**src/rtl/risc_v_mem_bridge.sv**
```systemverilog
// Bridge between a stalling RISC-V core port and a ready/valid word memory.
// Misaligned or timed-out accesses end in a one-cycle error pulse.
module risc_v_mem_bridge #(
    parameter int unsigned TIMEOUT = 15
) (
    input  logic        clk,
    input  logic        rst,
    input  logic        core_req,
    input  logic        core_we,
    input  logic [31:0] core_adr,
    input  logic [31:0] core_wdata,
    output logic [31:0] core_rdata,
    output logic        core_stall,
    output logic        core_err,
    output logic        mem_valid,
    output logic        mem_we,
    output logic [29:0] mem_adr,
    output logic [31:0] mem_wdata,
    input  logic        mem_ready,
    input  logic        mem_rvalid,
    input  logic [31:0] mem_rdata
);

    // state   | meaning
    // IDLE    | waiting for a core request
    // ISSUE   | mem_valid asserted, waiting for mem_ready
    // WAIT_RD | read accepted, waiting for mem_rvalid
    // DONE    | one-cycle completion, core released
    // ERR     | one-cycle error pulse (misaligned or timeout)
    typedef enum logic [2:0] {IDLE, ISSUE, WAIT_RD, DONE, ERR} state_t;

    localparam logic [7:0] CNT_LAST = 8'(TIMEOUT - 1);

    state_t      state;
    logic        req_we;
    logic [29:0] req_adr;
    logic [31:0] req_wdata;
    logic [7:0]  cnt;
    logic        expired;

    // cnt holds the number of busy cycles already spent before this one
    assign expired    = (cnt >= CNT_LAST);
    assign mem_adr    = req_adr;
    assign mem_wdata  = req_wdata;
    assign core_stall = (state == ISSUE) || (state == WAIT_RD) ||
                        ((state == IDLE) && core_req);

    always_ff @(posedge clk or negedge rst) begin
        if (!rst) begin
            state      <= IDLE;
            req_we     <= 1'b0;
            req_adr    <= '0;
            req_wdata  <= '0;
            cnt        <= '0;
            core_rdata <= '0;
            core_err   <= 1'b0;
            mem_valid  <= 1'b0;
            mem_we     <= 1'b0;
        end else begin
            core_err <= 1'b0;
            case (state)
                IDLE: begin
                    if (core_req) begin
                        if (core_adr[1:0] == 2'b00) begin
                            req_we    <= core_we;
                            req_adr   <= core_adr[31:2];
                            req_wdata <= core_wdata;
                            cnt       <= '0;
                            mem_valid <= 1'b1;
                            mem_we    <= core_we;
                            state     <= ISSUE;
                        end else begin
                            core_err <= 1'b1;
                            state    <= ERR;
                        end
                    end
                end
                ISSUE: begin
                    if (mem_ready) begin
                        mem_valid <= 1'b0;
                        mem_we    <= 1'b0;
                        if (req_we) begin
                            state <= DONE;
                        end else if (mem_rvalid) begin
                            core_rdata <= mem_rdata;
                            state      <= DONE;
                        end else begin
                            cnt   <= cnt + 8'd1;
                            state <= WAIT_RD;
                        end
                    end else if (expired) begin
                        mem_valid <= 1'b0;
                        mem_we    <= 1'b0;
                        core_err  <= 1'b1;
                        state     <= ERR;
                    end else begin
                        cnt <= cnt + 8'd1;
                    end
                end
                WAIT_RD: begin
                    if (mem_rvalid) begin
                        core_rdata <= mem_rdata;
                        state      <= DONE;
                    end else if (expired) begin
                        core_err <= 1'b1;
                        state    <= ERR;
                    end else begin
                        cnt <= cnt + 8'd1;
                    end
                end
                DONE:    state <= IDLE;
                ERR:     state <= IDLE;
                default: state <= IDLE;
            endcase
        end
    end

endmodule

```
**config.mk**
```make
export PLATFORM = ihp-sg13g2
export DESIGN_NAME = risc_v_mem_bridge
export DESIGN_NICKNAME = d
export VERILOG_FILES = /design/src/rtl/risc_v_mem_bridge.sv
export SDC_FILE = /design/constraint.sdc
export NUM_CORES = 1
export LEC_CHECK = 0
export ABC_CLOCK_PERIOD_IN_PS = 1420
export BUFFER_PORTS_ARGS = -buffer_cell sg13g2_buf_2
export CORE_MARGIN = 22
export CORE_UTILIZATION = 35
export CTS_CLUSTER_DIAMETER = 200
export CTS_CLUSTER_SIZE = 6
export DETAILED_ROUTE_END_ITERATION = 8
export PLACE_DENSITY_LB_ADDON = 0.25
export SKIP_LAST_GASP = 1
export SYNTH_ARGS = -nofsm -noshare
export SYNTH_HDL_FRONTEND = slang
export SYNTH_SLANG_ARGS = --single-unit
```
**constraint.sdc**
```tcl
create_clock -name clk -period 1.42 [get_ports clk]
set_input_delay 0.284 -clock clk [delete_from_list [all_inputs] [get_ports clk]]
set_output_delay 0.284 -clock clk [all_outputs]
set_load 0.01 [all_outputs]
```
==> flow_metrics.tcl, run 1 <==
set metrics [dict create \
    htreeDepth 4 \
    grt_max_degree 17 \
    required_ns 1.60 \
    clockPowerShare 0.208 \
    post-synth-top-count-cell "dfrbpq_1" \
    die_y_um 196 \
    clkSlewWorstSetupHoldPaths_ns 0.03 \
    synth_area_leader_cell "dfrbpq_1" \
    hold_buffers 0 \
    cts_buffers 17 \
    ff_latch_area_mm2 0.00534 \
    io_pins 200 \
    ys_ff_latch 109 \
    post-cts-setup-buffers 0 \
    wl_per_cell_um 32.8 \
    seq_power_share 0.544 \
    cts_buffer_depth 2 \
    timing.rr.start "state[0]" \
    core_mm2 0.0230 \
    num_rows 40 \
    yosysWarnings 1 \
    avgSynthCellArea_um2 26.1 \
    peakVddDrop_v 0.00651 \
    post-route-drc-count 0 \
    worstSkewPairLatency_ns 0.30 \
    dieArea_mm2 0.0385 \
    netlist_top_cells_area "dfrbpq_1 66%, mux2_1 21%, o21ai_1 2.5%" \
    tns_ns 0 \
    yosysSeqAreaShare 0.658 \
    min_period_ns 1.25 \
    placed_area_mm2 0.0102 \
    cts_tree "done" \
    powerDensity_mw_per_mm2 1120 \
    n_fill_cell 1283 \
    fmax_mhz 803 \
    ant_nets 0 \
    combPwrFrac 0.247 \
    syn_inst 311 \
    dr.first_iter.drc_count 90 \
    hold_path_depth 2 \
    multi_input_area_mm2 0.00255 \
    setup_viol 0 \
    area_delta_synth_final_pct 34.6 \
    fin_nets 662 \
    antenna_cells 0 \
    rrSetupSlack_ns 0.17 \
    criticalPathCategory "reg2reg" \
    violations "max-fanout violations" \
    dr.pass1.iters 4 \
    vias_per_cell 5.72 \
    hold_viol_final 0 \
    post_cts_resized 0 \
    metal4_wirelength_um 119 \
    hold_path_class "in2reg" \
    drive_gt1_frac 0.412 \
    grt_pass1_vias 3723 \
    switching_share 0.219 \
    period_share 0.877 \
    routed_wirelength_um 18400 \
    grt_usage 0.0642 \
    synth_top_area_frac 0.658 \
    post-route-util 0.475 \
    p_leak_nw 847 \
    end_kind "flip-flop" \
    maxSlewViolCount 0 \
    place_congestion 0.614 \
    hold_slack_ns 0.177 \
    cts.sinks 109 \
    wl_metal2_um 9050 \
    slew_headroom 0.902 \
    syn_area_mm2 0.00811 \
    worst_hold_path.endpoint "mem_wdata[13]" \
    start_kind "flip-flop" \
    drv_cap 0 \
    hpwl_um 15300 \
    p_int_mw 9.52 \
    synth.distinct_cells 28 \
    grt_pass1_wl_um 27200 \
    arrival_ns 1.42 \
    io_buffers 199 \
    reg2reg_to "mem_wdata[15]" \
    clockRootBuffer "buf_8" \
    p_total_mw 12.2 \
    syn_nets 413 \
    overflow 0 \
    nWellTaps 0 \
    rr_worst_depth 6 \
    clock-skew-final_ns 0.00410 \
    rsz0062_at_grt "false" \
    antenna_found_initial 0 \
    fanout_violations 1 \
    wl_metal3_um 9250 \
    status "finished, violations left" \
    cp_max_fo 8 \
    hp-start "core_wdata[13]" \
    worst_pin_slew_ns 0.245 \
    final_area_mm2 0.0109 \
    synth_top_cells_by_count "109 x dfrbpq_1, 94 x mux2_1, 22 x o21ai_1, 11 x a21oi_1, 8 x buf_4" \
    initial_utilization 0.353 \
    p_sw_mw 2.67 \
    ys.flop_type "dfrbpq_1" \
    dr_total_vias 3208 \
    fp.dieW_um 196 \
]
==> placed cells by master (no fill, tap or decap) <==
master      n
a21o_1      3
a21o_2      1
a21oi_1    11
a21oi_2     1
a221oi_1    3
a22oi_1     1
and2_1      7
and3_1      1
and4_1      2
buf_1      37
buf_16     16
buf_2     201
buf_4       3
buf_8       5
dfrbpq_1  109
inv_1      10
mux2_1     94
nand2_1     4
nand2b_1    4
nand3_1     6
nand3b_1    2
nand4_1     4
nor2_1      7
nor2_2      3
nor2b_1     1
nor3_1      1
o21ai_1    22
or2_2       1
or4_1       1
==> power by group through the flow <==
stage	Clock, mW	Sequential (mW)	Combinational [mW]
3_3_place_gp	0	6.68	3.04
5_1_grt	2.71	6.76	3.29
2_1_floorplan	0	6.85	1.28
4_1_cts	2.60	6.66	3.08
3_5_place_dp	0	6.68	3.07
6_report	2.54	6.64	3.01
==> per-layer routing <==
layer,track usage,share of wire,vias up
Metal1,-,-,1704
Metal2,0.143,0.49,1473
Metal3,0.116,0.50,31
Metal4,0,0.0065,0
Metal5,0,0,-
==> metrics by stage <==
step	setup WS [ns]	instances
after floorplan	0.310	311
after CTS	0.149	561
final	0.174	561
after global placement	0.0941	541
after global routing	0.0619	561
after detailed placement	0.0593	541
==> logic make-up after synthesis <==
family | synth area share
flops | 0.658
mux | 0.210
simple gates | 0.0519
compound gates | 0.0519
buf+inv | 0.0280
==> final cells by class <==
class,instances,area share
Sequential cell,109,0.489
Multi-Input combinational cell,180,0.233
Timing Repair Buffer,245,0.204
Clock buffer,17,0.0686
Inverter,7,0.00349
Clock inverter,3,0.00150
==> worst max-delay path by stage <==
stage                         start              to  slack, ns
after floorplan           mem_ready          cnt[3]       0.31
after global placement    mem_ready  core_rdata[24]       0.09
after detailed placement  mem_ready   core_rdata[0]       0.06
after CTS                  state[0]    mem_wdata[6]       0.15
after global routing       state[0]   mem_wdata[15]       0.06
final                      state[0]   mem_wdata[15]       0.17
==> worst max-delay path, cell delays in order (launching register included) <==
cell,delay [ns]
dfrbpq_1,0.21
or2_2,0.16
nor2_2,0.09
nand3_1,0.14
buf_4,0.14
buf_1,0.20
mux2_1,0.19
==> sequential cells by signal, indices dropped and copies added (netlist names) <==
register and count:
mem_wdata 32, req_we 1, mem_we 1, core_err 1, mem_valid 1, mem_adr 30
state 3, cnt 8, core_rdata 32
No activity file was read; power rests on OpenSTA's default activity.
==> inputs of run 2 (changes only) <==
Settings changed: CORE_UTILIZATION 35 to 49, SETUP_SLACK_MARGIN from default to 0.3.
==> flow_metrics.tcl, run 2 (synthesis gave the netlist of run 1 again) <==
set metrics [dict create \
    grt_pass1_vias 3612 \
    min_period_ns 1.19 \
    hold_buffers 0 \
    end_kind "primary output" \
    hpwl_um 15300 \
    nWellTaps 0 \
    worst_hold_path.endpoint "core_rdata[11]" \
    reg2reg_to "cnt[4]" \
    fmax_mhz 841 \
    rsz0062_at_grt "true" \
    grt_pass1_wl_um 26400 \
    rr_worst_depth 8 \
    htreeDepth 4 \
    dieArea_mm2 0.0298 \
    wl_metal3_um 8530 \
    layout_common_cells "212 x buf_2, 103 x dfrbpq_1, 94 x mux2_1" \
    antenna_cells 0 \
    final_common_cell "buf_2" \
    fin_nets 686 \
    p_leak_nw 405 \
    powerDensity_mw_per_mm2 1050 \
    grt_usage 0.0824 \
    dr.first_iter.drc_count 117 \
    cts_tree "done" \
    hp-start "mem_rdata[11]" \
    drv_cap 0 \
    antenna_found_initial 0 \
    cpPeakStageDelay_ns 0.19 \
    worst_pin_slew_ns 0.214 \
    fp.dieW_um 173 \
    grt_max_degree 17 \
    tns_ns 0 \
    rrSetupSlack_ns 0.23 \
    cts_buffers 17 \
    maxSlewViolCount 0 \
    status "finished, violations left" \
    violations "max-fanout violations" \
    routed_wirelength_um 18800 \
    period_share 0.837 \
    peakVddDrop_v 0.0105 \
    path_cells "or2_2, o21ai_1, inv_1, buf_2" \
    area_delta_synth_final_pct 36.7 \
    final_area_mm2 0.0111 \
    hold_path_class "in2reg" \
    setup_viol 0 \
    placed_area_mm2 0.0101 \
    core_mm2 0.0160 \
    num_rows 33 \
    metal4_wirelength_um 322 \
    post-route-drc-count 0 \
    wl_metal2_um 9970 \
    io_pins 200 \
    dr_total_vias 3370 \
    clockRootBuffer "buf_4" \
    clock-skew-final_ns 0.00751 \
    dr.pass1.iters 4 \
    cpMaxStageDelayCell "dfrbpq_2" \
    ant_nets 0 \
    required_ns 1.14 \
    place_congestion 0.570 \
    cts_buffer_depth 2 \
    cp_max_fo 3 \
    initial_utilization 0.508 \
    hold_viol_final 0 \
    arrival_ns 0.90 \
    drive_gt1_frac 0.467 \
    vias_per_cell 5.76 \
    hold_slack_ns 0.138 \
    start_kind "flip-flop" \
    criticalPathCategory "reg2out" \
    slew_headroom 0.915 \
    cts.sinks 109 \
    hold_path_depth 2 \
    worstSkewPairLatency_ns 0.34 \
    io_buffers 199 \
    clkSlewWorstSetupHoldPaths_ns 0.04 \
    overflow 0 \
    die_y_um 173 \
    wl_per_cell_um 32.2 \
    fanout_violations 1 \
    timing.rr.start "state[1]" \
]
==> run 2: how the worst max path moves through the flow <==
stage	slack, ns	end	start	cells past startpoint
after global placement	0.15	core_rdata[13]	mem_ready	7
after global routing	0.13	core_stall	state[0]	4
after CTS	0.21	core_stall	state[1]	4
after floorplan	0.31	cnt[3]	mem_ready	5
after detailed placement	0.12	core_rdata[18]	mem_ready	7
final	0.23	core_stall	state[0]	4
==> run 2: final cells by class <==
type | count | area [um2]
inverter | 7 | 38.1
clock inverter | 3 | 16.3
timing repair buffer | 269 | 2690
sequential | 109 | 5350
multi-input combinational | 180 | 2600
fill | 692 | 4900
clock buffer | 17 | 392
==> run 2: routing by layer <==
metal	up-vias	part of all wire	global-route usage
Metal1	1745	-	-
Metal2	1559	0.53	0.204
Metal3	64	0.45	0.134
Metal4	2	0.017	0
Metal5	-	0.00042	0
==> run 2: report_power, final <==
part,internal (mW),total (mW),switching [mW]
Clock,0.856,1.55,0.690
Sequential,6.14,6.64,0.500
Combinational,2.00,3.46,1.46
==> run 2: critical path, delay by kind of cell (launching register included) <==
family / cells / cell delay, ns
AOI/OAI and AO/OA: 1 / 0.10
DFF: 1 / 0.19
and+or+nand+nor: 1 / 0.15
buffers and inverters: 2 / 0.13
==> run 2: per-stage QoR <==
step / utilization / power (mW) / worst slack, ns / cells
2_1_floorplan: - / 8.14 / 0.310 / 311
3_3_place_gp: 0.631 / 9.66 / 0.147 / 540
3_5_place_dp: 0.631 / 9.76 / 0.117 / 540
4_1_cts: 0.671 / 11.5 / 0.205 / 574
5_1_grt: 0.694 / 12.2 / 0.125 / 585
6_report: 0.694 / 11.6 / 0.231 / 585
==> run 2: timing repair <==
| item | in CTS | in global routing |
|---|---|---|
| pin swaps | 10 | 15 |
| endpoints found under the setup margin | 85 | 104 |
| setup buffers | 14 | 11 |
| resized for setup | 26 | 33 |
==> inputs of run 3 (changes only) <==
Settings changed: ABC_CLOCK_PERIOD_IN_PS 1420 to 1100.
Clock period 1.42 ns to 1.1 ns, I/O delays scaled along.
==> flow_metrics.tcl, run 3 (synthesis gave the netlist of run 1 again) <==
set metrics [dict create \
    routed_wirelength_um 21000 \
    hold_buffers 0 \
    setup_viol 42 \
    final_common_cell "buf_2" \
    dr_total_vias 3857 \
    cts_buffers 17 \
    slew_headroom 0.906 \
    arrival_ns 1.40 \
    dieArea_mm2 0.0298 \
    fanout_violations 1 \
    timing.rr.start "state[0]" \
    num_rows 33 \
    drive_gt1_frac 0.414 \
    io_pins 200 \
    ant_nets 0 \
    die_y_um 173 \
    clock-skew-final_ns 0.00334 \
    fmax_mhz 844 \
    grt_max_degree 17 \
    peakVddDrop_v 0.0247 \
    required_ns 1.32 \
    worst_pin_slew_ns 0.234 \
    clockRootBuffer "buf_4" \
    drv_cap 0 \
    hold_slack_ns 0.0704 \
    cts_buffer_depth 2 \
    fp.dieW_um 173 \
    cp_max_fo 8 \
    maxSlewViolCount 0 \
    powerDensity_mw_per_mm2 1330 \
    tns_ns -2.27 \
    overflow 0 \
    violations "max-fanout violations, negative setup slack" \
    grt_pass1_vias 3972 \
    layout_common_cells "194 x buf_2, 164 x buf_1, 94 x mux2_1" \
    hold_path_depth 2 \
    dr.pass1.iters 4 \
    rsz0062_at_grt "true" \
    period_share 1.08 \
    p_total_mw 16.8 \
    hpwl_um 15300 \
    post-place-ws_ns -0.0801 \
    grt_usage 0.0902 \
    clkSlewWorstSetupHoldPaths_ns 0.04 \
    cts.sinks 109 \
    post-route-drc-count 0 \
    worstSkewPairLatency_ns 0.34 \
    p_leak_nw 345 \
    status "finished, violations left" \
    reg2reg_to "core_rdata[24]" \
    area_delta_synth_final_pct 55.4 \
    antenna_found_initial 0 \
    htreeDepth 4 \
    rr_worst_depth 7 \
    rrSetupSlack_ns -0.08 \
    antenna_cells 0 \
    start_kind "flip-flop" \
    criticalPathCategory "reg2reg" \
    worst_hold_path.endpoint "core_rdata[5]" \
    end_kind "flip-flop" \
    hp-start "mem_rdata[5]" \
    nWellTaps 0 \
    dr.first_iter.drc_count 154 \
    cts_tree "done" \
    vias_per_cell 5.37 \
    grt_pass1_wl_um 29100 \
    io_buffers 199 \
    post-route-util 0.789 \
    wl_per_cell_um 29.2 \
    min_period_ns 1.18 \
    hold_path_class "in2reg" \
    fin_nets 808 \
    core_mm2 0.0160 \
    setup_ws_ns -0.0848 \
    hold_viol_final 0 \
    place_congestion 0.572 \
    initial_utilization 0.508 \
]
[run 3: per-layer routing]
layer / routed length, um / share of wire / track usage
Metal5: 0 / 0 / 0
Metal4: 379 / 0.018 / 0
Metal3: 8340 / 0.40 / 0.128
Metal2: 12300 / 0.58 / 0.247
[run 3: worst max path at each step]
stage | from | endpoint | slack (ns) | cells after the start
after CTS | state[1] | core_stall | -0.07 | 6
after global routing | state[1] | core_rdata[24] | -0.20 | 8
after global placement | mem_ready | core_rdata[22] | -0.06 | 7
after detailed placement | mem_ready | core_rdata[29] | -0.08 | 7
final | state[0] | core_rdata[24] | -0.08 | 7
after floorplan | state[1] | cnt[3] | 0.06 | 5
[run 3: per-stage QoR]
stage | cells | area [um2]
after floorplan | 311 | 8300
after global placement | 561 | 10400
after detailed placement | 561 | 10400
after CTS | 691 | 12200
after global routing | 718 | 12600
final | 718 | 12600
[run 3: critical path, stage by stage (launching register included)]
cell      delay [ns]
dfrbpq_2        0.21
buf_2           0.09
nand3b_1        0.14
nor3_2          0.11
o21ai_1         0.13
buf_8           0.14
buf_16          0.09
mux2_1          0.15
[run 3: repair_timing]
| item | in CTS | in global routing |
|---|---|---|
| gates resized for setup | 61 | 36 |
| setup endpoints to repair | 207 | 207 |
| setup buffers | 99 | 27 |
| pin swaps | 14 | 8 |
[run 3: cell type report]
type / count / area [um2]
flip-flops and latches: 109 / 5390
repair buffers: 391 / 4110
fillers: 552 / 3370
multi-input cells: 180 / 2590
clock inverters: 3 / 16.3
inverters: 7 / 38.1
clock buffers: 28 / 472
[run 3: power by group]
| group | switching, mW | internal (mW) |
|---|---|---|
| combinational | 2.27 | 3.68 |
| sequential | 0.668 | 8.00 |
| clock | 0.959 | 1.22 |
| total | 3.90 | 12.9 |
